===== src/rtl/rr_mux_arbiter_if.sv =====
// rtl/rr_mux_arbiter_if.sv - channel and output handshake bundle for rr_mux_arbiter
//
// Parameters: WIDTH (data width), N (channel count); SEL_W is derived.
// Signals:
//   in_data   [N*WIDTH]  channel i at bits [i*WIDTH +: WIDTH]
//   in_valid  [N]        channel i presents data
//   in_ready  [N]        channel i transfers this cycle (one-hot or zero)
//   out_data  [WIDTH]    registered winning data
//   out_sel   [SEL_W]    index of the channel that produced out_data
//   out_valid            out_data/out_sel hold an untaken beat
//   out_ready            downstream accepts the beat
// Modports: slave = arbiter side, master = surrounding logic side.
interface rr_mux_arbiter_if #(
    parameter int WIDTH = 32,
    parameter int N     = 4
);
    localparam int SEL_W = (N > 1) ? $clog2(N) : 1;

    logic [N*WIDTH-1:0] in_data;
    logic [N-1:0]       in_valid;
    logic [N-1:0]       in_ready;
    logic [WIDTH-1:0]   out_data;
    logic [SEL_W-1:0]   out_sel;
    logic               out_valid;
    logic               out_ready;

    modport slave (
        input  in_data, in_valid, out_ready,
        output in_ready, out_data, out_sel, out_valid
    );

    modport master (
        output in_data, in_valid, out_ready,
        input  in_ready, out_data, out_sel, out_valid
    );
endinterface


===== src/rtl/rr_mux_arbiter.sv =====
// rtl/rr_mux_arbiter.sv - N:1 round-robin arbitrating mux with one registered output stage
//
// Ports:
//   clk    rising-edge clock
//   reset  asynchronous, active-high reset
//   bus    rr_mux_arbiter_if.slave (N request channels in, one registered beat out)
// Configuration macro: RR_MUX_FIXED_PRIO_EN
//   defined   -> scan always starts at channel 0 (lowest index wins), no pointer
//   undefined -> round-robin, pointer advances past each accepted channel
module rr_mux_arbiter #(
    parameter int WIDTH = 32,
    parameter int N     = 4
) (
    input  logic            clk,
    input  logic            reset,
    rr_mux_arbiter_if.slave bus
);
    localparam int SEL_W = (N > 1) ? $clog2(N) : 1;

    typedef enum logic {
        EMPTY = 1'b0,
        FULL  = 1'b1
    } state_t;

    state_t           state;
    state_t           state_next;
    logic             can_load;
    logic             any_valid;
    logic             accept;
    logic             found;
    logic [SEL_W-1:0] grant;
    logic [WIDTH-1:0] grant_data;
    logic [WIDTH-1:0] out_data_q;
    logic [SEL_W-1:0] out_sel_q;

`ifndef RR_MUX_FIXED_PRIO_EN
    logic [SEL_W-1:0] ptr;
`endif

    assign any_valid = |bus.in_valid;

    // Winner selection. Round-robin is done as two priority scans: first the
    // channels at or above ptr, then (if none) the whole vector from 0, which
    // covers the wrapped part ptr-1..0 without any modulo arithmetic.
    always_comb begin
        grant = '0;
        found = 1'b0;
`ifdef RR_MUX_FIXED_PRIO_EN
        for (int i = 0; i < N; i++) begin
            if (!found && bus.in_valid[i]) begin
                grant = SEL_W'(i);
                found = 1'b1;
            end
        end
`else
        for (int i = 0; i < N; i++) begin
            if (!found && bus.in_valid[i] && (SEL_W'(i) >= ptr)) begin
                grant = SEL_W'(i);
                found = 1'b1;
            end
        end
        for (int i = 0; i < N; i++) begin
            if (!found && bus.in_valid[i]) begin
                grant = SEL_W'(i);
                found = 1'b1;
            end
        end
`endif
    end

    always_comb begin
        grant_data = '0;
        for (int i = 0; i < N; i++) begin
            if (SEL_W'(i) == grant) begin
                grant_data = bus.in_data[i*WIDTH +: WIDTH];
            end
        end
    end

    // Output stage FSM, next-state half. reset gates accept so in_ready is
    // held low for the whole time reset is asserted.
    always_comb begin
        state_next = state;
        can_load   = (state == EMPTY) || bus.out_ready;
        accept     = any_valid && can_load && !reset;
        case (state)
            EMPTY: if (accept) state_next = FULL;
            FULL:  if (bus.out_ready && !accept) state_next = EMPTY;
            default: state_next = EMPTY;
        endcase
    end

    always_comb begin
        bus.in_ready = '0;
        if (accept) begin
            bus.in_ready[grant] = 1'b1;
        end
    end

    always_ff @(posedge clk or posedge reset) begin
        if (reset) begin
            state <= EMPTY;
        end else begin
            state <= state_next;
        end
    end

    always_ff @(posedge clk or posedge reset) begin
        if (reset) begin
            out_data_q <= '0;
            out_sel_q  <= '0;
        end else if (accept) begin
            out_data_q <= grant_data;
            out_sel_q  <= grant;
        end
    end

`ifndef RR_MUX_FIXED_PRIO_EN
    // Explicit wrap at N-1 keeps ptr in range when N is not a power of two.
    always_ff @(posedge clk or posedge reset) begin
        if (reset) begin
            ptr <= '0;
        end else if (accept) begin
            ptr <= (grant == SEL_W'(N - 1)) ? '0 : grant + 1'b1;
        end
    end
`endif

    assign bus.out_valid = (state == FULL);
    assign bus.out_data  = out_data_q;
    assign bus.out_sel   = out_sel_q;
endmodule


===== src/flat_wrapper.sv =====
// flat-port wrapper written by rule: the top's interface ports become plain ports
module rr_mux_arbiter_flat 
#(
    parameter int WIDTH = 32,
    parameter int N     = 4
)
  (clk, reset, bus_in_data, bus_in_valid, bus_out_ready, bus_in_ready, bus_out_data, bus_out_sel, bus_out_valid);
  rr_mux_arbiter_if #(.WIDTH(WIDTH), .N(N)) bus_i ();
  input  logic clk;
  input  logic reset;
  input wire logic [$bits(bus_i.in_data)-1:0] bus_in_data;
  input wire logic [$bits(bus_i.in_valid)-1:0] bus_in_valid;
  input wire logic [$bits(bus_i.out_ready)-1:0] bus_out_ready;
  output wire logic [$bits(bus_i.in_ready)-1:0] bus_in_ready;
  output wire logic [$bits(bus_i.out_data)-1:0] bus_out_data;
  output wire logic [$bits(bus_i.out_sel)-1:0] bus_out_sel;
  output wire logic [$bits(bus_i.out_valid)-1:0] bus_out_valid;
  assign bus_i.in_data = bus_in_data;
  assign bus_i.in_valid = bus_in_valid;
  assign bus_i.out_ready = bus_out_ready;
  assign bus_in_ready = bus_i.in_ready;
  assign bus_out_data = bus_i.out_data;
  assign bus_out_sel = bus_i.out_sel;
  assign bus_out_valid = bus_i.out_valid;
  rr_mux_arbiter #(.WIDTH(WIDTH), .N(N)) u_core (.clk(clk), .reset(reset), .bus(bus_i));
endmodule

===== config.mk =====
export PLATFORM = ihp-sg13g2
export DESIGN_NAME = rr_mux_arbiter_flat
export DESIGN_NICKNAME = d
export VERILOG_FILES = /design/src/rtl/rr_mux_arbiter_if.sv /design/src/rtl/rr_mux_arbiter.sv /design/src/flat_wrapper.sv
export SDC_FILE = /design/constraint.sdc
export NUM_CORES = 1
export LEC_CHECK = 0
export ABC_AREA = 1
export BUFFER_PORTS_ARGS = -buffer_cell sg13g2_buf_2
export CAP_MARGIN = 10
export CORE_ASPECT_RATIO = 0.75
export CORE_UTILIZATION = 35
export CTS_CLUSTER_SIZE = 8
export DETAILED_ROUTE_END_ITERATION = 7
export HOLD_SLACK_MARGIN = 0.12
export PLACE_DENSITY = 0.79
export SLEW_MARGIN = 25
export SYNTH_ARGS = -nofsm -noshare
export SYNTH_HDL_FRONTEND = slang
export SYNTH_SLANG_ARGS = --single-unit

===== constraint.sdc =====
create_clock -name clk -period 1.3 [get_ports clk]
set_input_delay 0.13 -clock clk [delete_from_list [all_inputs] [get_ports clk]]
set_output_delay 0.13 -clock clk [all_outputs]
set_load 0.05 [all_outputs]

===== ihp-sg13g2_excerpts/config.mk =====
# Some lines of ihp-sg13g2/config.mk
# The design's config.mk overrides what is set with ?=.
export DONT_USE_CELLS += \
sg13g2_lgcp_1 \
sg13g2_sighold \
sg13g2_slgcp_1 \
sg13g2_dfrbp_2
export CORE_MARGIN ?= 17.5
export PLACE_DENSITY ?= 0.65
export MIN_ROUTING_LAYER    ?= Metal2
export MAX_ROUTING_LAYER    ?= Metal5

===== ihp-sg13g2_excerpts/tech.lef =====
# Some lines of ihp-sg13g2/lef/sg13g2_tech.lef
LAYER Metal1
  TYPE ROUTING ;
  DIRECTION HORIZONTAL ;
  PITCH 0.42 ;
  WIDTH 0.16 ;
END Metal1
LAYER Metal2
  TYPE ROUTING ;
  DIRECTION VERTICAL ;
  PITCH 0.48 ;
  WIDTH 0.20 ;
END Metal2
LAYER Metal3
  TYPE ROUTING ;
  DIRECTION HORIZONTAL ;
  PITCH 0.42 ;
  WIDTH 0.20 ;
END Metal3
LAYER Metal4
  TYPE ROUTING ;
  DIRECTION VERTICAL ;
  PITCH 0.48 ;
  WIDTH 0.20 ;
END Metal4
LAYER Metal5
  TYPE ROUTING ;
  DIRECTION HORIZONTAL ;
  PITCH 0.42 ;
  WIDTH 0.20 ;
END Metal5
# Some lines of ihp-sg13g2/lef/sg13g2_stdcell.lef
SITE CoreSite
  CLASS CORE ;
  SIZE 0.48 BY 3.78 ;
END CoreSite

===== ihp-sg13g2_excerpts/setRC.tcl =====
# Some lines of ihp-sg13g2/setRC.tcl
# kohm/um and pF/um, for estimates until the routed wires are extracted.
set_layer_rc -layer Metal2 -resistance 2.53519E-03 -capacitance 1.69121E-04
set_layer_rc -layer Metal3 -resistance 1.54329E-03 -capacitance 1.82832E-04
set_layer_rc -layer Metal4 -resistance 6.31424E-04 -capacitance 1.66454E-04
set_layer_rc -layer Metal5 -resistance 6.84051E-04 -capacitance 8.57431E-05
set_wire_rc -signal -resistance 2.07259E-03 -capacitance 1.73072E-04
set_wire_rc -clock -resistance 2.48603E-03 -capacitance 1.44812E-04

===== ihp-sg13g2_excerpts/cells.lib =====
/* Excerpt of the cell library that the flow read, with its values unchanged. It holds, for a
   selection of cell families, the type with the most total area after synthesis of run 1. It also
   covers part of the worst setup path after synthesis of run 1. Some of that path's arcs have their
   delay table, with only the index points near the path's slews and loads. Other cells, attributes
   and tables are omitted. */
/* ihp-sg13g2/lib/sg13g2_stdcell_typ_1p20V_25C.lib */
library (sg13g2_stdcell_typ_1p20V_25C) {
  delay_model : table_lookup;
  capacitive_load_unit (1,pf);
  leakage_power_unit : "1pW";
  time_unit : "1ns";
  voltage_unit : "1V";
  nom_temperature : 25;
  nom_voltage : 1.2;
  operating_conditions (sg13g2_stdcell_typ_1p20V_25C) {
    process : 1;
    temperature : 25;
    voltage : 1.2;
  }
  lu_table_template (TIMING_DELAY_7x7ds1) {
    variable_1 : input_net_transition;
    variable_2 : total_output_net_capacitance;
  }
  cell (sg13g2_buf_2) {
    area : 9.072;
    cell_leakage_power : 181.545;
    pin (X) {
      direction : "output";
      function : "A";
      timing () {
        related_pin : "A";
        timing_sense : positive_unate;
        timing_type : combinational;
        cell_fall (TIMING_DELAY_7x7ds1) {
          index_1 ("0.0966, 0.174, 0.3294");
          index_2 ("0.001, 0.0468");
          values ( \
            "0.0973287, 0.160149", \
            "0.121182, 0.185907", \
            "0.154834, 0.224317" \
          );
        }
      }
    }
    pin (A) {
      direction : "input";
      capacitance : 0.00261926;
    }
  }
  cell (sg13g2_dfrbpq_1) {
    area : 48.9888;
    cell_leakage_power : 510.516;
    pin (Q) {
      direction : "output";
      function : "IQ";
    }
    pin (CLK) {
      direction : "input";
      capacitance : 0.00276968;
    }
    pin (D) {
      direction : "input";
      capacitance : 0.00141962;
    }
    pin (RESET_B) {
      direction : "input";
      capacitance : 0.00508666;
    }
    ff (IQ,IQN) {
      clear : "RESET_B'";
      clocked_on : "CLK";
      next_state : "D";
    }
  }
  cell (sg13g2_inv_1) {
    area : 5.4432;
    cell_leakage_power : 63.0032;
    pin (Y) {
      direction : "output";
      function : "!(A)";
      timing () {
        related_pin : "A";
        timing_sense : negative_unate;
        timing_type : combinational;
        cell_rise (TIMING_DELAY_7x7ds1) {
          index_1 ("0.0186, 0.0966");
          index_2 ("0.108, 0.18, 0.3");
          values ( \
            "0.318905, 0.518173, 0.849492", \
            "0.363448, 0.563548, 0.894211" \
          );
        }
      }
    }
    pin (A) {
      direction : "input";
      capacitance : 0.00286745;
    }
  }
  cell (sg13g2_nand2_1) {
    area : 7.2576;
    cell_leakage_power : 81.2456;
    pin (Y) {
      direction : "output";
      function : "!(A*B)";
    }
    pin (A) {
      direction : "input";
      capacitance : 0.00288593;
    }
    pin (B) {
      direction : "input";
      capacitance : 0.00297812;
    }
  }
  cell (sg13g2_nand3_1) {
    area : 9.072;
    pin (Y) {
      direction : "output";
      function : "!(A*B*C)";
      timing () {
        related_pin : "B";
        timing_sense : negative_unate;
        timing_type : combinational;
        cell_fall (TIMING_DELAY_7x7ds1) {
          index_1 ("0.6408, 1.263");
          index_2 ("0.001, 0.0234, 0.039");
          values ( \
            "0.151558, 0.395689, 0.514605", \
            "0.19783, 0.52577, 0.675432" \
          );
        }
      }
    }
    pin (A) {
      direction : "input";
      capacitance : 0.00287977;
    }
    pin (B) {
      direction : "input";
      capacitance : 0.00300949;
    }
    pin (C) {
      direction : "input";
      capacitance : 0.00297917;
    }
  }
  cell (sg13g2_nor2b_1) {
    area : 9.072;
    cell_leakage_power : 130.258;
    pin (Y) {
      direction : "output";
      function : "!(A+!B_N)";
    }
    pin (A) {
      direction : "input";
      capacitance : 0.00292348;
    }
    pin (B_N) {
      direction : "input";
      capacitance : 0.00226593;
    }
  }
  cell (sg13g2_nor3_1) {
    area : 9.072;
    pin (Y) {
      direction : "output";
      function : "!(A+B+C)";
      timing () {
        related_pin : "C";
        timing_sense : negative_unate;
        timing_type : combinational;
        cell_rise (TIMING_DELAY_7x7ds1) {
          index_1 ("0.0186, 0.0966");
          index_2 ("0.039, 0.0648");
          values ( \
            "0.392517, 0.618077", \
            "0.42247, 0.648649" \
          );
        }
      }
    }
    pin (A) {
      direction : "input";
      capacitance : 0.00301098;
    }
    pin (B) {
      direction : "input";
      capacitance : 0.00302226;
    }
    pin (C) {
      direction : "input";
      capacitance : 0.00289876;
    }
  }
}

; After elaboration in Yosys (flattened, before gate mapping)
; Cells that the tools add are included.
[totals]
register_bits = 37
input_bits = 135
elab_cells = 66
[classes]
addsub = 1
muxes = 25
n_bitwise = 1
order_cmp = 5
n_reduce_logical = 26
n_eq_ne = 4
[op_table]
columns = operator, count
row1 = $mux W32, 4
row2 = $logic_and A1 B1 Y1, 14
row3 = $mux W2, 7
row4 = $mux W1, 11
row5 = $logic_not A1 Y1, 9
row6 = $eq A2 B2 Y1 const A, 2
row7 = $ge A1 B2 Y1 const A, 2
row8 = $mux W4, 1
row9 = $reduce_or A4 Y1, 1
row10 = $lt A2 B3 Y1 const B, 1
row11 = $add A2 B1 Y2 const B, 1
row12 = $demux W1 S2, 1
row13 = $eq A1 B2 Y1 const A, 1
row14 = $eq A2 B2 Y1 const B, 1
row15 = $ge A2 B1 Y1 const B, 1
row16 = $ge A2 B2 Y1 const A, 1
row17 = $logic_not A2 Y1, 1
row18 = $pmux W1 S2, 1
row19 = $logic_or A1 B1 Y1, 1
row20 = $not A1 Y1, 1

; Logic depth before layout (Yosys ltp)
; Gate-level depths: netlist of run 1.
[logic_depth]
depth_word = 31
depth_mapped = 13

; Worst setup path before layout of run 1
; OpenSTA, ideal clock, no wires.
[synth_timing]
kind = input to register
start = input port reset
end = register u_core.out_data_q[0], in the netlist u_core.bus.out_data[0]
slack_ns = -0.561
n_path_buf = 1
path_stages = 6
t_required_ns = 1.178
arrival_time_ns = 1.739
cell_sequence = inv_1 -> nand3_1 -> buf_2 -> nor3_1 -> nand2_1 -> nand2_1
[synth_between]
elab_chain_cells = 2
[synth_rtl]
columns = item, line_no
row1 = start: declaration, flat_wrapper.sv:10  ; input logic reset;
row2 = $logic_not A1 Y1, rr_mux_arbiter.sv:85  ; accept = any_valid && can_load && !reset;
row3 = $logic_and A1 B1 Y1, rr_mux_arbiter.sv:85
row4 = end signal: assignment, rr_mux_arbiter.sv:113  ; out_data_q <= grant_data;
row5 = end: declaration, rr_mux_arbiter.sv:33  ; logic [WIDTH-1:0] out_data_q;
; Every way passes these cells.
; A chain may end at the register's enable or synchronous reset.

; Worst setup path in the final report of run 1
[layout_timing]
start = register u_core.ptr[0]
end = output port bus_in_ready[1]
[layout_between]
elab_chain_cells = 31
word_cells_on_any_way = 40
classes_between = order compare: 5 / mux: 17 / reduce/logical: 18
[layout_rtl]
columns = item, line_no
row1 = start: declaration, rr_mux_arbiter.sv:37  ; logic [SEL_W-1:0] ptr;
row2 = start signal: assignment, rr_mux_arbiter.sv:124  ; ptr <= (grant == SEL_W'(N - 1)) ? '0 : grant + 1'b1;
row3 = $ge A1 B2 Y1, rr_mux_arbiter.sv:57  ; if (!found && bus.in_valid[i] && (SEL_W'(i) >= ptr)) begin
row4 = $logic_and A1 B1 Y1, rr_mux_arbiter.sv:57
row5 = $mux W1, rr_mux_arbiter.sv:57
row6 = $logic_not A1 Y1, rr_mux_arbiter.sv:57
row7 = $logic_and A1 B1 Y1 (2 in a row), rr_mux_arbiter.sv:57
row8 = $mux W1, rr_mux_arbiter.sv:57
row9 = $logic_not A1 Y1, rr_mux_arbiter.sv:57
row10 = $logic_and A1 B1 Y1 (2 in a row), rr_mux_arbiter.sv:57
row11 = (+13 left out), n/a
row12 = $logic_not A1 Y1, rr_mux_arbiter.sv:63  ; if (!found && bus.in_valid[i]) begin
row13 = $logic_and A1 B1 Y1, rr_mux_arbiter.sv:63
row14 = $mux W2 (*), rr_mux_arbiter.sv:63
row15 = $lt A2 B3 Y1 (not written as such) / $ge A2 B1 Y1 (equally long branches), rr_mux_arbiter.sv:96  ; bus.in_ready[grant] = 1'b1;
row16 = $logic_and A1 B1 Y1 (not written as such), rr_mux_arbiter.sv:96
row17 = $mux W1 (not written as such), rr_mux_arbiter.sv:96
row18 = $demux W1 S2 (*), rr_mux_arbiter.sv:96
row19 = $mux W4 (*), rr_mux_arbiter.sv:95  ; if (accept) begin
row20 = end: declaration, flat_wrapper.sv:14  ; output wire logic [$bits(bus_i.in_ready)-1:0] bus_in_ready;
; Every way passes the cells marked *; elsewhere a longest branch is shown, timed or not.

; Cells and area after synthesis of run 1, for the excerpt's cell types
[synth_cell_usage]
columns = cell_type, count, area_um2
row1 = dfrbpq_1, 37, 1812.6
row2 = nand2_1, 173, 1255.6
row3 = nand3_1, 66, 598.8
row4 = nor2b_1, 61, 553.4
row5 = buf_2, 10, 90.7
row6 = inv_1, 13, 70.8
row7 = nor3_1, 3, 27.2
row8 = other types (13), 36, 382.8
row9 = all cells, 399, 4791.8

; Slew, load and delay along the worst setup path after synthesis of run 1
; OpenSTA, ideal clock, no wires.
[synth_path_start]
kind = input to register
port_arrival_ns = 0.1300
[synth_path_arcs]
columns = cell_type, pins, edges, input_slew_ns, fanout, load_pF, arc_delay_ns, out_arrival_ns
row1 = inv_1, A to Y, fall to rise, 0.0000, 38, 0.1917, 0.5396, 0.6696
row2 = nand3_1, B to Y, rise to fall, 0.7764, 1, 0.0026, 0.1801, 0.8497
row3 = buf_2, A to X, fall to fall, 0.1373, 10, 0.0265, 0.1454, 0.9952
row4 = nor3_1, C to Y, fall to rise, 0.0557, 3, 0.0559, 0.5543, 1.5495
row5 = nand2_1, A to Y, rise to fall, 0.7145, 1, 0.0029, 0.1324, 1.6819
row6 = nand2_1, B to Y, fall to rise, 0.1171, 1, 0.0014, 0.0575, 1.7394
[synth_path_end]
arrival_time_ns = 1.7394
t_required_ns = 1.1781
slack_ns = -0.5613

==> flow_summary_export.csv, run 1 <==
group,metric,value,unit
timing,worst-slew-pin-transition,0.222,ns
critical_path,critPathBufInv,4,
power_and_ir_drop,comb_power_share,0.485,
floorplan,ioPinCount,174,
power_and_ir_drop,power.leakage,0.391,µW
drt,wl_per_cell,24.7,µm
timing,final-max-slew-violation-count,0,
critical_path,reg2regPathDepth,14,
timing,period_needed,1.44,ns
critical_path,arrival,1.31,ns
floorplan,nWellTaps,0,
drt,avgViaCountPerCell,5.12,
clock_network,cts.path.max_buffers,2,
floorplan,std_cell_rows,26,
timing,fmax,696,MHz
drt,dr_total_vias,3423,
logic_synthesis,primary_ff_master_synth,"sg13g2_dfrbpq_1",
cells_and_area,diode_insertion_count_for_antenna_repair,0,
drt,route.final.wire_length,16500,µm
global_routing,antenna_violations_before_repair,0,
drt,wl_metal4,455,µm
timing,worst_slew_margin_rel,0.912,
logic_synthesis,ys_warn_count,1,
logic_synthesis,synth.distinct_cells,20,
global_routing,maximum_number_of_pins_on_one_net_before_global_route_repair,9,
logic_synthesis,post_synth_mux_area_share,0,
drt,drc,0,
critical_path,timing.critical_path.slowest_stage_cell,"sg13g2_dfrbpq_2",
logic_synthesis,synthCells,399,
critical_path,worstSetupStartpointType,"register",
timing,finalHoldViolations,0,
power_and_ir_drop,power.ir.vdd_worst,34700,µV
critical_path,required,1.17,ns
drt,wire_length_on_metal2,8690,µm
placement,placer_congestion_estimate,0.582,
timing,post-route-worst-setup-slack,-0.137,ns
logic_synthesis,postSynthAreaPerCell,12.0,µm²
timing,drv_fanout,0,
critical_path,cpLargestDelayFamily,"simple AND/OR/NAND/NOR gates",
min_path,hp-class,"in2reg",
clock_network,cts_tree,"built",
drt,antenna_violating_nets_post_route,0,
timing,setup_viol,37,
logic_synthesis,synth.most_common_cell,"sg13g2_nand2_1",
floorplan,initial_utilization,0.363,
power_and_ir_drop,p_seq_frac,0.411,
floorplan,core_region_area,13200,µm²
drt,metal3_routed_wirelength,7380,µm
floorplan,die_w,170,µm
timing,fin_worst_skew,0.00572,ns
critical_path,critical_path.cell_chain,"inv_4, nand2_2, nand2_2, nand2_2, nand4_1, nor2_2, nor3_2, buf_2, nand2b_1, inv_2, buf_8",
clock_network,cts_htree_levels,3,
global_routing,grt_pass1_vias,3531,
power_and_ir_drop,clkPwrFrac,0.103,
critical_path,max_stage_delay,0.20,ns
clock_network,ctsRootBufferMaster,"sg13g2_buf_4",
floorplan,floorplan.die_area,23200,µm²
logic_synthesis,synth_xor_xnor_area_share,0,
logic_synthesis,yosysTopAreaCellShare,0.378,
status,result_of_the_run,"finished with violations",
global_routing,grt_remaining_overflow,0,
placement,io_buffer_count,173,
power_and_ir_drop,total_switching_power,1810,µW
floorplan,die_h,136,µm
logic_synthesis,ys_seq_area_frac,0.378,
global_routing,grtUsageTotal,0.0916,
timing,finalCritPeriodShare,1.11,
logic_synthesis,synth_compound_gate_area_share,0.0125,
placement,hpwl,12800,µm
min_path,hold_depth,3,
timing,holdWs,0.124,ns
placement,dp_worst_setup_slack,-0.176,ns
power_and_ir_drop,sw_frac_of_total,0.347,
logic_synthesis,syn-cell-area,4790,µm²
critical_path,type_of_the_setup_path_with_the_least_slack,"reg2out",
logic_synthesis,synth_area_leader_cell,"sg13g2_dfrbpq_1",
cells_and_area,post_route_cells_drive_above_1_share,0.401,
logic_synthesis,flops_latches_synth,37,
critical_path,crit_path_frequent_cell,"sg13g2_nand2_2",
logic_synthesis,synth.cells.most_frequent,"sg13g2_nand2_1 (173), sg13g2_nand3_1 (66), sg13g2_nor2b_1 (61), sg13g2_dfrbpq_1 (37), sg13g2_inv_1 (13)",
critical_path,worstPathMaxFanout,5,
cells_and_area,num-nets-final,803,
clock_network,cts_sinks,37,
cells_and_area,syn2layout_area_growth,72.5,%
logic_synthesis,net_count_after_synthesis,534,
logic_synthesis,synth_simple_gate_area_frac,0.538,
critical_path,timing.critical_path.to_type,"output pin",
logic_synthesis,synth_area_leaders,"sg13g2_dfrbpq_1 (38%), sg13g2_nand2_1 (26%), sg13g2_nand3_1 (12%)",
power_and_ir_drop,intPower,3410,µW
clock_network,cts_buffers,9,
run,timing.max_cap.violations,0,
logic_synthesis,main_combinational_cell_family_by_area_after_synthesis,"simple AND/OR/NAND/NOR gates",
cells_and_area,finalCoreUtilization,0.626,
critical_path,worstSetupPathDepth,11,
timing,rsz_0062_raised_after_global_routing,"yes",
cells_and_area,finish.instance_area,8260,µm²
timing,setup-tns-final,-2.76,ns
clock_network,worst_setup_hold_path_clk_slew,0.04,ns
drt,drt_pass_1_iters,4,
status,failed_checks,"negative setup slack",
clock_network,clock_latency,0.23,ns
power_and_ir_drop,power_per_cell_area,631,nW/µm²
drt,first_iter_violations,227,
placement,postPlaceCellArea,6660,µm²
global_routing,grt_pass1_wl,23500,µm
-- sequential cells by signal, indices dropped and copies added, names as in the netlist --
| register | count |
|---|---|
| u_core.bus.out_data | 32 |
| u_core.bus.out_sel | 2 |
| u_core.ptr | 2 |
| u_core.bus.out_valid | 1 |
-- cells in the final DEF, fill, tap and decap left out --
cell                  Yosys  final
sg13g2_nand2_2            3     23
sg13g2_inv_1             13      9
sg13g2_inv_2              2      8
sg13g2_nor2b_1           61     61
sg13g2_nand2_1          173    153
sg13g2_inv_4              0      1
sg13g2_nand4_1            2      2
sg13g2_nand2b_1           2      2
sg13g2_o21ai_1            3      3
sg13g2_nor3_2             1      3
sg13g2_buf_16             0     13
sg13g2_nor3_1             3      1
sg13g2_dfrbpq_2           0      2
sg13g2_buf_4              3     17
sg13g2_nand3_1           66     66
sg13g2_nor2_2             1      4
sg13g2_dfrbpq_1          37     35
sg13g2_dlygate4sd3_1      0     32
sg13g2_buf_1              7     34
sg13g2_buf_8              3     15
sg13g2_buf_2             10    179
sg13g2_a21oi_2            1      3
sg13g2_nor2_1             6      3
-- area by class of cell --
class | instances | area (µm²)
flip-flops and latches | 37 | 1820
fillers | 686 | 4940
inverters | 15 | 102
clock inverters | 3 | 16.3
repair buffers | 281 | 3450
clock buffers | 9 | 131
multi-input cells | 324 | 2750
-- worst paths after layout --
path	start	end	slack, ns
max	u_core.ptr[0]$_DFFE_PP0P_	bus_in_ready[1]	-0.14
min	bus_in_data[1]	u_core.bus.out_data[1]$_DFFE_PP0P_	0.12
max reg2reg	u_core.ptr[0]$_DFFE_PP0P_	u_core.bus.out_data[20]$_DFFE_PP0P_	-0.12
min reg2reg	u_core.bus.out_data[12]$_DFFE_PP0P_	u_core.bus.out_data[12]$_DFFE_PP0P_	0.32
max in group asynchronous	reset	u_core.bus.out_data[5]$_DFFE_PP0P_	0.57
min in group asynchronous	reset	u_core.bus.out_data[22]$_DFFE_PP0P_	0.21
-- metrics by stage --
stage | cells | power, µW
final | 669 | 5210
after global routing | 669 | 5460
after CTS | 657 | 4870
after detailed placement | 600 | 4130
after global placement | 599 | 4080
after floorplan | 399 | 3390
-- tightest hold or removal path: stages --
cell and delay [ns]:
sg13g2_buf_2 0.06, sg13g2_nand3_1 0.04, sg13g2_nand3_1 0.07
-- power groups by stage --
stage          clock network, µW  registers [µW]  logic, µW
6_report                     539            2140       2530
5_1_grt                      603            2170       2690
4_1_cts                      553            2140       2180
3_5_place_dp                   0            2140       1990
3_3_place_gp                   0            2140       1940
2_1_floorplan                  0            2670        714
-- cell families after synthesis --
group | Yosys count
flops | 37
simple gates | 318
compound gates | 6
buf+inv | 38
-- per-layer routing --
metal   up-vias  part of all wire  track usage
Metal5        -                 0            0
Metal1     1819                 -            -
Metal4        0             0.028      0.00244
Metal2     1522              0.53        0.226
Metal3       82              0.45        0.148
-- timing repair --
item                                    in CTS  in global routing
cloned                                       0                  0
setup buffers                               14                 15
gates resized for setup                     26                 69
endpoints found under the hold margin       32                  0
pin swaps                                    7                 46
hold buffers                                32                  0
endpoints found under the setup margin      34                 40
Note: power is estimated with default switching activity, not from simulation.
==> run 2, diff against run 1 <==
Settings changed: ABC_AREA 1 to unset.
==> run 2 against run 1 <==
  * Fmax grew 10%
  * Largest cell class unchanged
  * Power decreased by 8.3%
  * Clock power fell by 1%
  * Non-clock buffer count rose by 20
  * Global-route usage increased by 0.67 points
  * The run still ends with negative setup slack unresolved
  * Synthesized cell count shrank 15%
  * Utilization fell by 4.9 points
  * Sequential power hardly changed
==> flow_summary_export.csv, run 2 <==
group,metric,value,unit
status,result_of_the_run,"finished with violations",
status,failed_checks,"negative setup slack",
power_and_ir_drop,power.ir.vdd_worst,14900,µV
critical_path,critPathBufInv,3,
placement,placer_congestion_estimate,0.609,
placement,io_buffer_count,173,
logic_synthesis,synth_compound_gate_area_share,0.174,
timing,worst-slew-pin-transition,0.198,ns
logic_synthesis,ys_seq_area_frac,0.369,
timing,fin_worst_skew,0.00427,ns
clock_network,cts_htree_levels,3,
power_and_ir_drop,clkPwrFrac,0.111,
logic_synthesis,synth_area_leader_cell,"sg13g2_dfrbpq_1",
drt,first_iter_violations,297,
timing,final-max-slew-violation-count,0,
logic_synthesis,synth_xor_xnor_area_share,0,
timing,finalHoldViolations,0,
drt,route.final.wire_length,18000,µm
cells_and_area,final_cell_count_without_fillers,610,
timing,period_needed,1.30,ns
logic_synthesis,synth.distinct_cells,23,
timing,drv_fanout,0,
global_routing,maximum_number_of_pins_on_one_net_before_global_route_repair,9,
drt,antenna_violating_nets_post_route,0,
clock_network,worst_setup_hold_path_clk_slew,0.04,ns
drt,drc,0,
logic_synthesis,synthCells,340,
critical_path,max_stage_delay,0.21,ns
drt,drt_pass_1_iters,5,
power_and_ir_drop,comb_power_share,0.442,
timing,fmax,768,MHz
critical_path,required,1.17,ns
cells_and_area,diode_insertion_count_for_antenna_repair,0,
cells_and_area,filler_cell_count,722,
global_routing,grt_remaining_overflow,0,
placement,hpwl,14500,µm
cells_and_area,mostFrequentLayoutCell,"sg13g2_buf_2",
drt,wl_per_cell,29.5,µm
run,timing.max_cap.violations,0,
cells_and_area,finalCoreUtilization,0.576,
floorplan,die_w,172,µm
clock_network,cts_buffers,9,
cells_and_area,num-nets-final,744,
timing,setup_viol,1,
critical_path,timing.critical_path.to_type,"output pin",
floorplan,die_h,138,µm
logic_synthesis,synth.most_common_cell,"sg13g2_nand4_1",
drt,dr_total_vias,3674,
critical_path,critical_path.cell_chain,"a21o_1, a221oi_1, buf_2, nor2_2, buf_8, nor2b_2, buf_8",
timing,worst_slew_margin_rel,0.921,
clock_network,cts_tree,"built",
clock_network,cts_sinks,37,
critical_path,worstSetupStartpointType,"register",
critical_path,crit_path_frequent_cell,"sg13g2_buf_8",
logic_synthesis,ys_warn_count,1,
logic_synthesis,primary_ff_master_synth,"sg13g2_dfrbpq_1",
placement,dp_cells,550,
power_and_ir_drop,intPower,3090,µW
floorplan,nWellTaps,0,
logic_synthesis,syn-cell-area,4920,µm²
logic_synthesis,flops_latches_synth,37,
logic_synthesis,net_count_after_synthesis,475,
clock_network,clock_latency,0.23,ns
critical_path,timing.critical_path.slowest_stage_cell,"sg13g2_dfrbpq_2",
cells_and_area,syn2layout_area_growth,57.1,%
critical_path,worstPathMaxFanout,4,
clock_network,cts.path.max_buffers,2,
logic_synthesis,synth_simple_gate_area_frac,0.347,
logic_synthesis,post_synth_mux_area_share,0.00369,
cells_and_area,most-common-layout-cells,"sg13g2_buf_2 (189), sg13g2_nand4_1 (64), sg13g2_buf_1 (55)",
logic_synthesis,synth_area_leaders,"sg13g2_dfrbpq_1 (37%), sg13g2_nand4_1 (14%), sg13g2_a21o_1 (8.8%)",
floorplan,ioPinCount,174,
floorplan,core_region_area,13400,µm²
critical_path,type_of_the_setup_path_with_the_least_slack,"reg2out",
cells_and_area,post_route_cells_drive_above_1_share,0.379,
timing,rsz_0062_raised_after_global_routing,"yes",
global_routing,grt_pass1_vias,3808,
global_routing,grt_pass1_wl,26300,µm
power_and_ir_drop,power.leakage,0.418,µW
power_and_ir_drop,total_switching_power,1690,µW
power_and_ir_drop,power_per_cell_area,619,nW/µm²
timing,finalCritPeriodShare,1.00,
clock_network,ctsRootBufferMaster,"sg13g2_buf_4",
logic_synthesis,synth.cells.most_frequent,"sg13g2_nand4_1 (64), sg13g2_dfrbpq_1 (37), sg13g2_a21o_1 (34)",
drt,avgViaCountPerCell,6.02,
floorplan,initial_utilization,0.367,
critical_path,cpLargestDelayFamily,"buffers and inverters",
power_and_ir_drop,sw_frac_of_total,0.354,
logic_synthesis,main_combinational_cell_family_by_area_after_synthesis,"simple AND/OR/NAND/NOR gates",
critical_path,arrival,1.17,ns
logic_synthesis,postSynthAreaPerCell,14.5,µm²
power_and_ir_drop,p_seq_frac,0.446,
logic_synthesis,yosysTopAreaCellShare,0.369,
floorplan,floorplan.die_area,23600,µm²
global_routing,grtUsageTotal,0.0983,
global_routing,antenna_violations_before_repair,0,
floorplan,std_cell_rows,26,
cells_and_area,largest_register_ffs,32,
timing,post-route-worst-setup-slack,-0.00282,ns
min_path,hp-class,"in2reg",
-- run 2: cell count changes in the layout (fill, tap and decap cells not counted), moves of 34 or more --
cell and change:
sg13g2_nand2_1 -120, sg13g2_a21o_1 +34, sg13g2_nor2b_1 -59, sg13g2_nand4_1 +62
-- run 2: final timing paths --
| kind | start | endpoint | slack (ns) | depth (start not counted) |
|---|---|---|---|---|
| hold / removal | reset | u_core.bus.out_valid$_DFF_PP0_ | 0.13 | 3 |
| max in group asynchronous | reset | u_core.bus.out_data[26]$_DFFE_PP0P_ | 0.66 | 4 |
| setup / recovery | u_core.ptr[1]$_DFFE_PP0P_ | bus_in_ready[0] | -0.003 | 7 |
| hold reg to reg | u_core.bus.out_sel[0]$_DFFE_PP0P_ | u_core.bus.out_sel[0]$_DFFE_PP0P_ | 0.32 | 2 |
| min in group asynchronous | reset | u_core.bus.out_data[16]$_DFFE_PP0P_ | 0.27 | 2 |
| setup reg to reg | u_core.ptr[1]$_DFFE_PP0P_ | u_core.bus.out_data[23]$_DFFE_PP0P_ | 0.05 | 8 |
-- run 2: layer usage --
metal | wire, µm | global-route usage | vias to the layer above
Metal1 | - | - | 1833
Metal2 | 8340 | 0.221 | 1691
Metal3 | 8920 | 0.176 | 144
Metal4 | 716 | 0.000186 | 6
Metal5 | 30 | 0 | -
-- run 2: cells by family (layout without fill, tap and decap cells) --
family / after synthesis / in the layout
compound gates: 73 / 73
buf+inv: 48 / 318
flops: 37 / 37
mux: 1 / 1
simple gates: 181 / 181
-- run 2: metrics by stage --
step | hold WS (ns) | instance area (µm²) | setup slack, ns | TNS [ns] | total power [µW]
finish | 0.132 | 7720 | -0.00282 | -0.00282 | 4780
global route | 0.121 | 7720 | -0.0779 | -0.296 | 4990
CTS | 0.124 | 7440 | 0.00293 | 0 | 4670
detailed placement | 0.296 | 6670 | -0.0334 | -0.0837 | 4030
global placement | 0.291 | 6670 | 0.0519 | 0 | 3980
floorplan | 0.248 | 4920 | 0.0346 | 0 | 3350
-- run 2: power by group through the flow --
| stage | logic, µW | clock network [µW] | registers [µW] |
|---|---|---|---|
| 2_1_floorplan | 685 | 0 | 2660 |
| 3_3_place_gp | 1840 | 0 | 2140 |
| 3_5_place_dp | 1890 | 0 | 2140 |
| 4_1_cts | 1990 | 543 | 2130 |
| 5_1_grt | 2240 | 592 | 2160 |
| 6_report | 2110 | 532 | 2130 |
-- run 2: what timing repair did --
action | CTS | global route
setup buffers | 4 | 12
resized for setup | 9 | 39
endpoints found under the setup margin | 13 | 32
hold buffers | 32 | 1
endpoints found under the hold margin | 32 | 1
pin swaps | 2 | 10
-- run 2: cell type report --
cell class                      instances  area (µm²)  area share
Clock inverter                          3        16.3     0.00212
Timing Repair Buffer                  301        3130       0.405
Clock buffer                            9         131      0.0169
Multi-Input combinational cell        255        2600       0.337
Inverter                                5        29.0     0.00376
Sequential cell                        37        1810       0.235
-- run 2: worst reg2reg max path: cells and delay by family, from the launching register on --
| family | cells | stage delay [ns] |
|---|---|---|
| AO/OA/AOI/OAI | 3 | 0.42 |
| buffers and inverters | 3 | 0.38 |
| AND/OR/NAND/NOR | 2 | 0.11 |
| flip-flops | 1 | 0.21 |
==> run 3, diff against run 2 <==
Settings changed: CORE_ASPECT_RATIO 0.75 to 0.9.
==> run 3 against run 2 <==
  * The flow still finishes with violations (negative setup slack)
  * Critical path depth unchanged
  * Setup slack worse by 0.013 ns
  * Clock-buffer cell count is the same
  * Sequential cell count unchanged
  * Sequential share of layout area decreased by 0.32 points
  * Power up 0.92%
  * Critical path type unchanged
  * Largest power group is now combinational logic
==> flow_summary_export.csv, run 3 (synthesized netlist as in run 2, its figures left out) <==
group,metric,value,unit
status,result_of_the_run,"finished with violations",
status,failed_checks,"negative setup slack",
power_and_ir_drop,power.leakage,0.426,µW
drt,drc,0,
critical_path,crit-reg2reg-launch,"u_core.ptr[1]$_DFFE_PP0P_",
cells_and_area,final_cell_count_without_fillers,609,
timing,post-route-worst-setup-slack,-0.0154,ns
critical_path,timing.critical_path.slowest_stage_cell,"sg13g2_dfrbpq_2",
min_path,sink_of_the_worst_hold_path,"u_core.bus.out_valid$_DFF_PP0_",
clock_network,cts.path.max_buffers,2,
placement,hpwl,13700,µm
critical_path,r2r_end,"u_core.bus.out_data[21]$_DFFE_PP0P_",
clock_network,cts_tree,"built",
global_routing,grt_pass1_vias,3784,
cells_and_area,mostFrequentLayoutCell,"sg13g2_buf_2",
floorplan,ioPinCount,174,
global_routing,grt_pass1_wl,26100,µm
min_path,hp-class,"in2reg",
drt,first_iter_violations,299,
critical_path,arrival,1.19,ns
power_and_ir_drop,power.ir.vdd_worst,13300,µV
global_routing,grt_remaining_overflow,0,
cells_and_area,diode_insertion_count_for_antenna_repair,0,
power_and_ir_drop,clkPwrFrac,0.113,
clock_network,worst_setup_hold_path_clk_slew,0.04,ns
timing,worst_slew_margin_rel,0.901,
power_and_ir_drop,p_seq_frac,0.442,
clock_network,cts_buffers,9,
floorplan,die_h,147,µm
cells_and_area,largest_register_ffs,32,
critical_path,reg2reg_setup_slack,0.04,ns
power_and_ir_drop,intPower,3130,µW
floorplan,std_cell_rows,29,
placement,io_buffer_count,173,
global_routing,antenna_violations_before_repair,0,
drt,avgViaCountPerCell,6.12,
critical_path,max_stage_delay,0.21,ns
floorplan,core_region_area,13600,µm²
timing,final-max-slew-violation-count,0,
drt,dr_total_vias,3729,
global_routing,maximum_number_of_pins_on_one_net_before_global_route_repair,9,
cells_and_area,post_route_cells_drive_above_1_share,0.392,
critical_path,crit_path_frequent_cell,"sg13g2_buf_8",
critical_path,worstPathMaxFanout,6,
drt,antenna_violating_nets_post_route,0,
clock_network,cts_sinks,37,
power_and_ir_drop,power_per_cell_area,616,nW/µm²
global_routing,grtUsageTotal,0.0983,
timing,worst-slew-pin-transition,0.249,ns
timing,finalHoldViolations,0,
placement,placer_congestion_estimate,0.606,
clock_network,clock_latency,0.23,ns
drt,drt_pass_1_iters,5,
drt,wl_per_cell,29.2,µm
floorplan,die_w,160,µm
cells_and_area,syn2layout_area_growth,59.2,%
cells_and_area,finalCoreUtilization,0.574,
power_and_ir_drop,sw_frac_of_total,0.351,
power_and_ir_drop,total_switching_power,1690,µW
timing,drv_fanout,0,
run,timing.max_cap.violations,0,
critical_path,type_of_the_setup_path_with_the_least_slack,"reg2out",
timing,fin_worst_skew,0.00683,ns
clock_network,cts_htree_levels,3,
timing,finalCritPeriodShare,1.01,
critical_path,timing.critical_path.to_type,"output pin",
timing,rsz_0062_raised_after_global_routing,"yes",
min_path,hold_depth,3,
critical_path,worstSetupStartpointType,"register",
critical_path,required,1.17,ns
drt,route.final.wire_length,17800,µm
clock_network,ctsRootBufferMaster,"sg13g2_buf_4",
floorplan,nWellTaps,0,
floorplan,initial_utilization,0.361,
min_path,min_from,"reset",
floorplan,floorplan.die_area,23600,µm²
timing,period_needed,1.32,ns
power_and_ir_drop,comb_power_share,0.446,
cells_and_area,num-nets-final,743,
critical_path,critical_path.cell_chain,"a21o_1, a221oi_1, buf_2, nor2_2, buf_8, nor2b_2, buf_8",
timing,setup_viol,1,
cells_and_area,most-common-layout-cells,"sg13g2_buf_2 (188), sg13g2_nand4_1 (64), sg13g2_buf_1 (48)",
critical_path,reg2regPathDepth,8,
placement,dp_cells,546,
timing,fmax,760,MHz
[run 3: cell types whose count changed in the layout (fill, tap and decap cells not counted), sizes merged]
cell / previous run / this run
buf: 277 / 276
[run 3: through the flow]
step                setup TNS, ns  total power [µW]  setup WS [ns]  hold WS (ns)  instance area (µm²)
detailed placement        -0.0150              4020        -0.0150         0.304                 6690
global route               -0.813              5040         -0.121         0.144                 7830
global placement                0              3980         0.0284         0.295                 6690
finish                    -0.0154              4820        -0.0154         0.149                 7830
floorplan                       0              3350         0.0346         0.248                 4920
CTS                      -0.00104              4670       -0.00104         0.124                 7500
[run 3: metal layers]
metal / global-route usage / wire length [µm]
Metal4: 0.00608 / 1030
Metal5: 0 / 6
Metal2: 0.239 / 8620
Metal3: 0.159 / 8120
[run 3: how the worst max path moves through the flow]
stage | start | endpoint | slack (ns)
floorplan | u_core.bus.out_valid$_DFF_PP0_ | bus_in_ready[0] | 0.03
global placement | bus_in_valid[0] | u_core.bus.out_data[28]$_DFFE_PP0P_ | 0.03
detailed placement | bus_in_valid[0] | u_core.bus.out_data[28]$_DFFE_PP0P_ | -0.02
CTS | u_core.ptr[1]$_DFFE_PP0P_ | bus_in_ready[0] | -0.001
global route | u_core.ptr[1]$_DFFE_PP0P_ | bus_in_ready[0] | -0.12
finish | u_core.ptr[1]$_DFFE_PP0P_ | bus_in_ready[0] | -0.02
[run 3: power groups by stage]
stage / Sequential (µW) / Clock [µW] / Combinational (µW)
3_3_place_gp: 2130 / 0 / 1850
3_5_place_dp: 2140 / 0 / 1880
4_1_cts: 2130 / 552 / 1990
5_1_grt: 2160 / 604 / 2280
2_1_floorplan: 2660 / 0 / 685
6_report: 2130 / 544 / 2150
[run 3: final cells by class]
type                    count  area, µm²
multi-input cells         255       2610
flip-flops and latches     37       1810
fillers                   760       5800
clock buffers               9        131
inverters                   5       27.2
repair buffers            300       3220
clock inverters             3       16.3
[run 3: critical path: cells and delay by family (launching register included)]
kind / cells / cell delay [ns]
buf+inv: 3 / 0.31
compound gates: 2 / 0.30
flops: 1 / 0.21
simple gates: 2 / 0.13
[run 3: what timing repair did]
action / CTS / global route
gates resized for setup: 12 / 42
setup buffers: 8 / 11
pin swaps: 5 / 14
hold endpoints to repair: 32 / 1
endpoints found under the setup margin: 8 / 30
hold buffers: 32 / 1
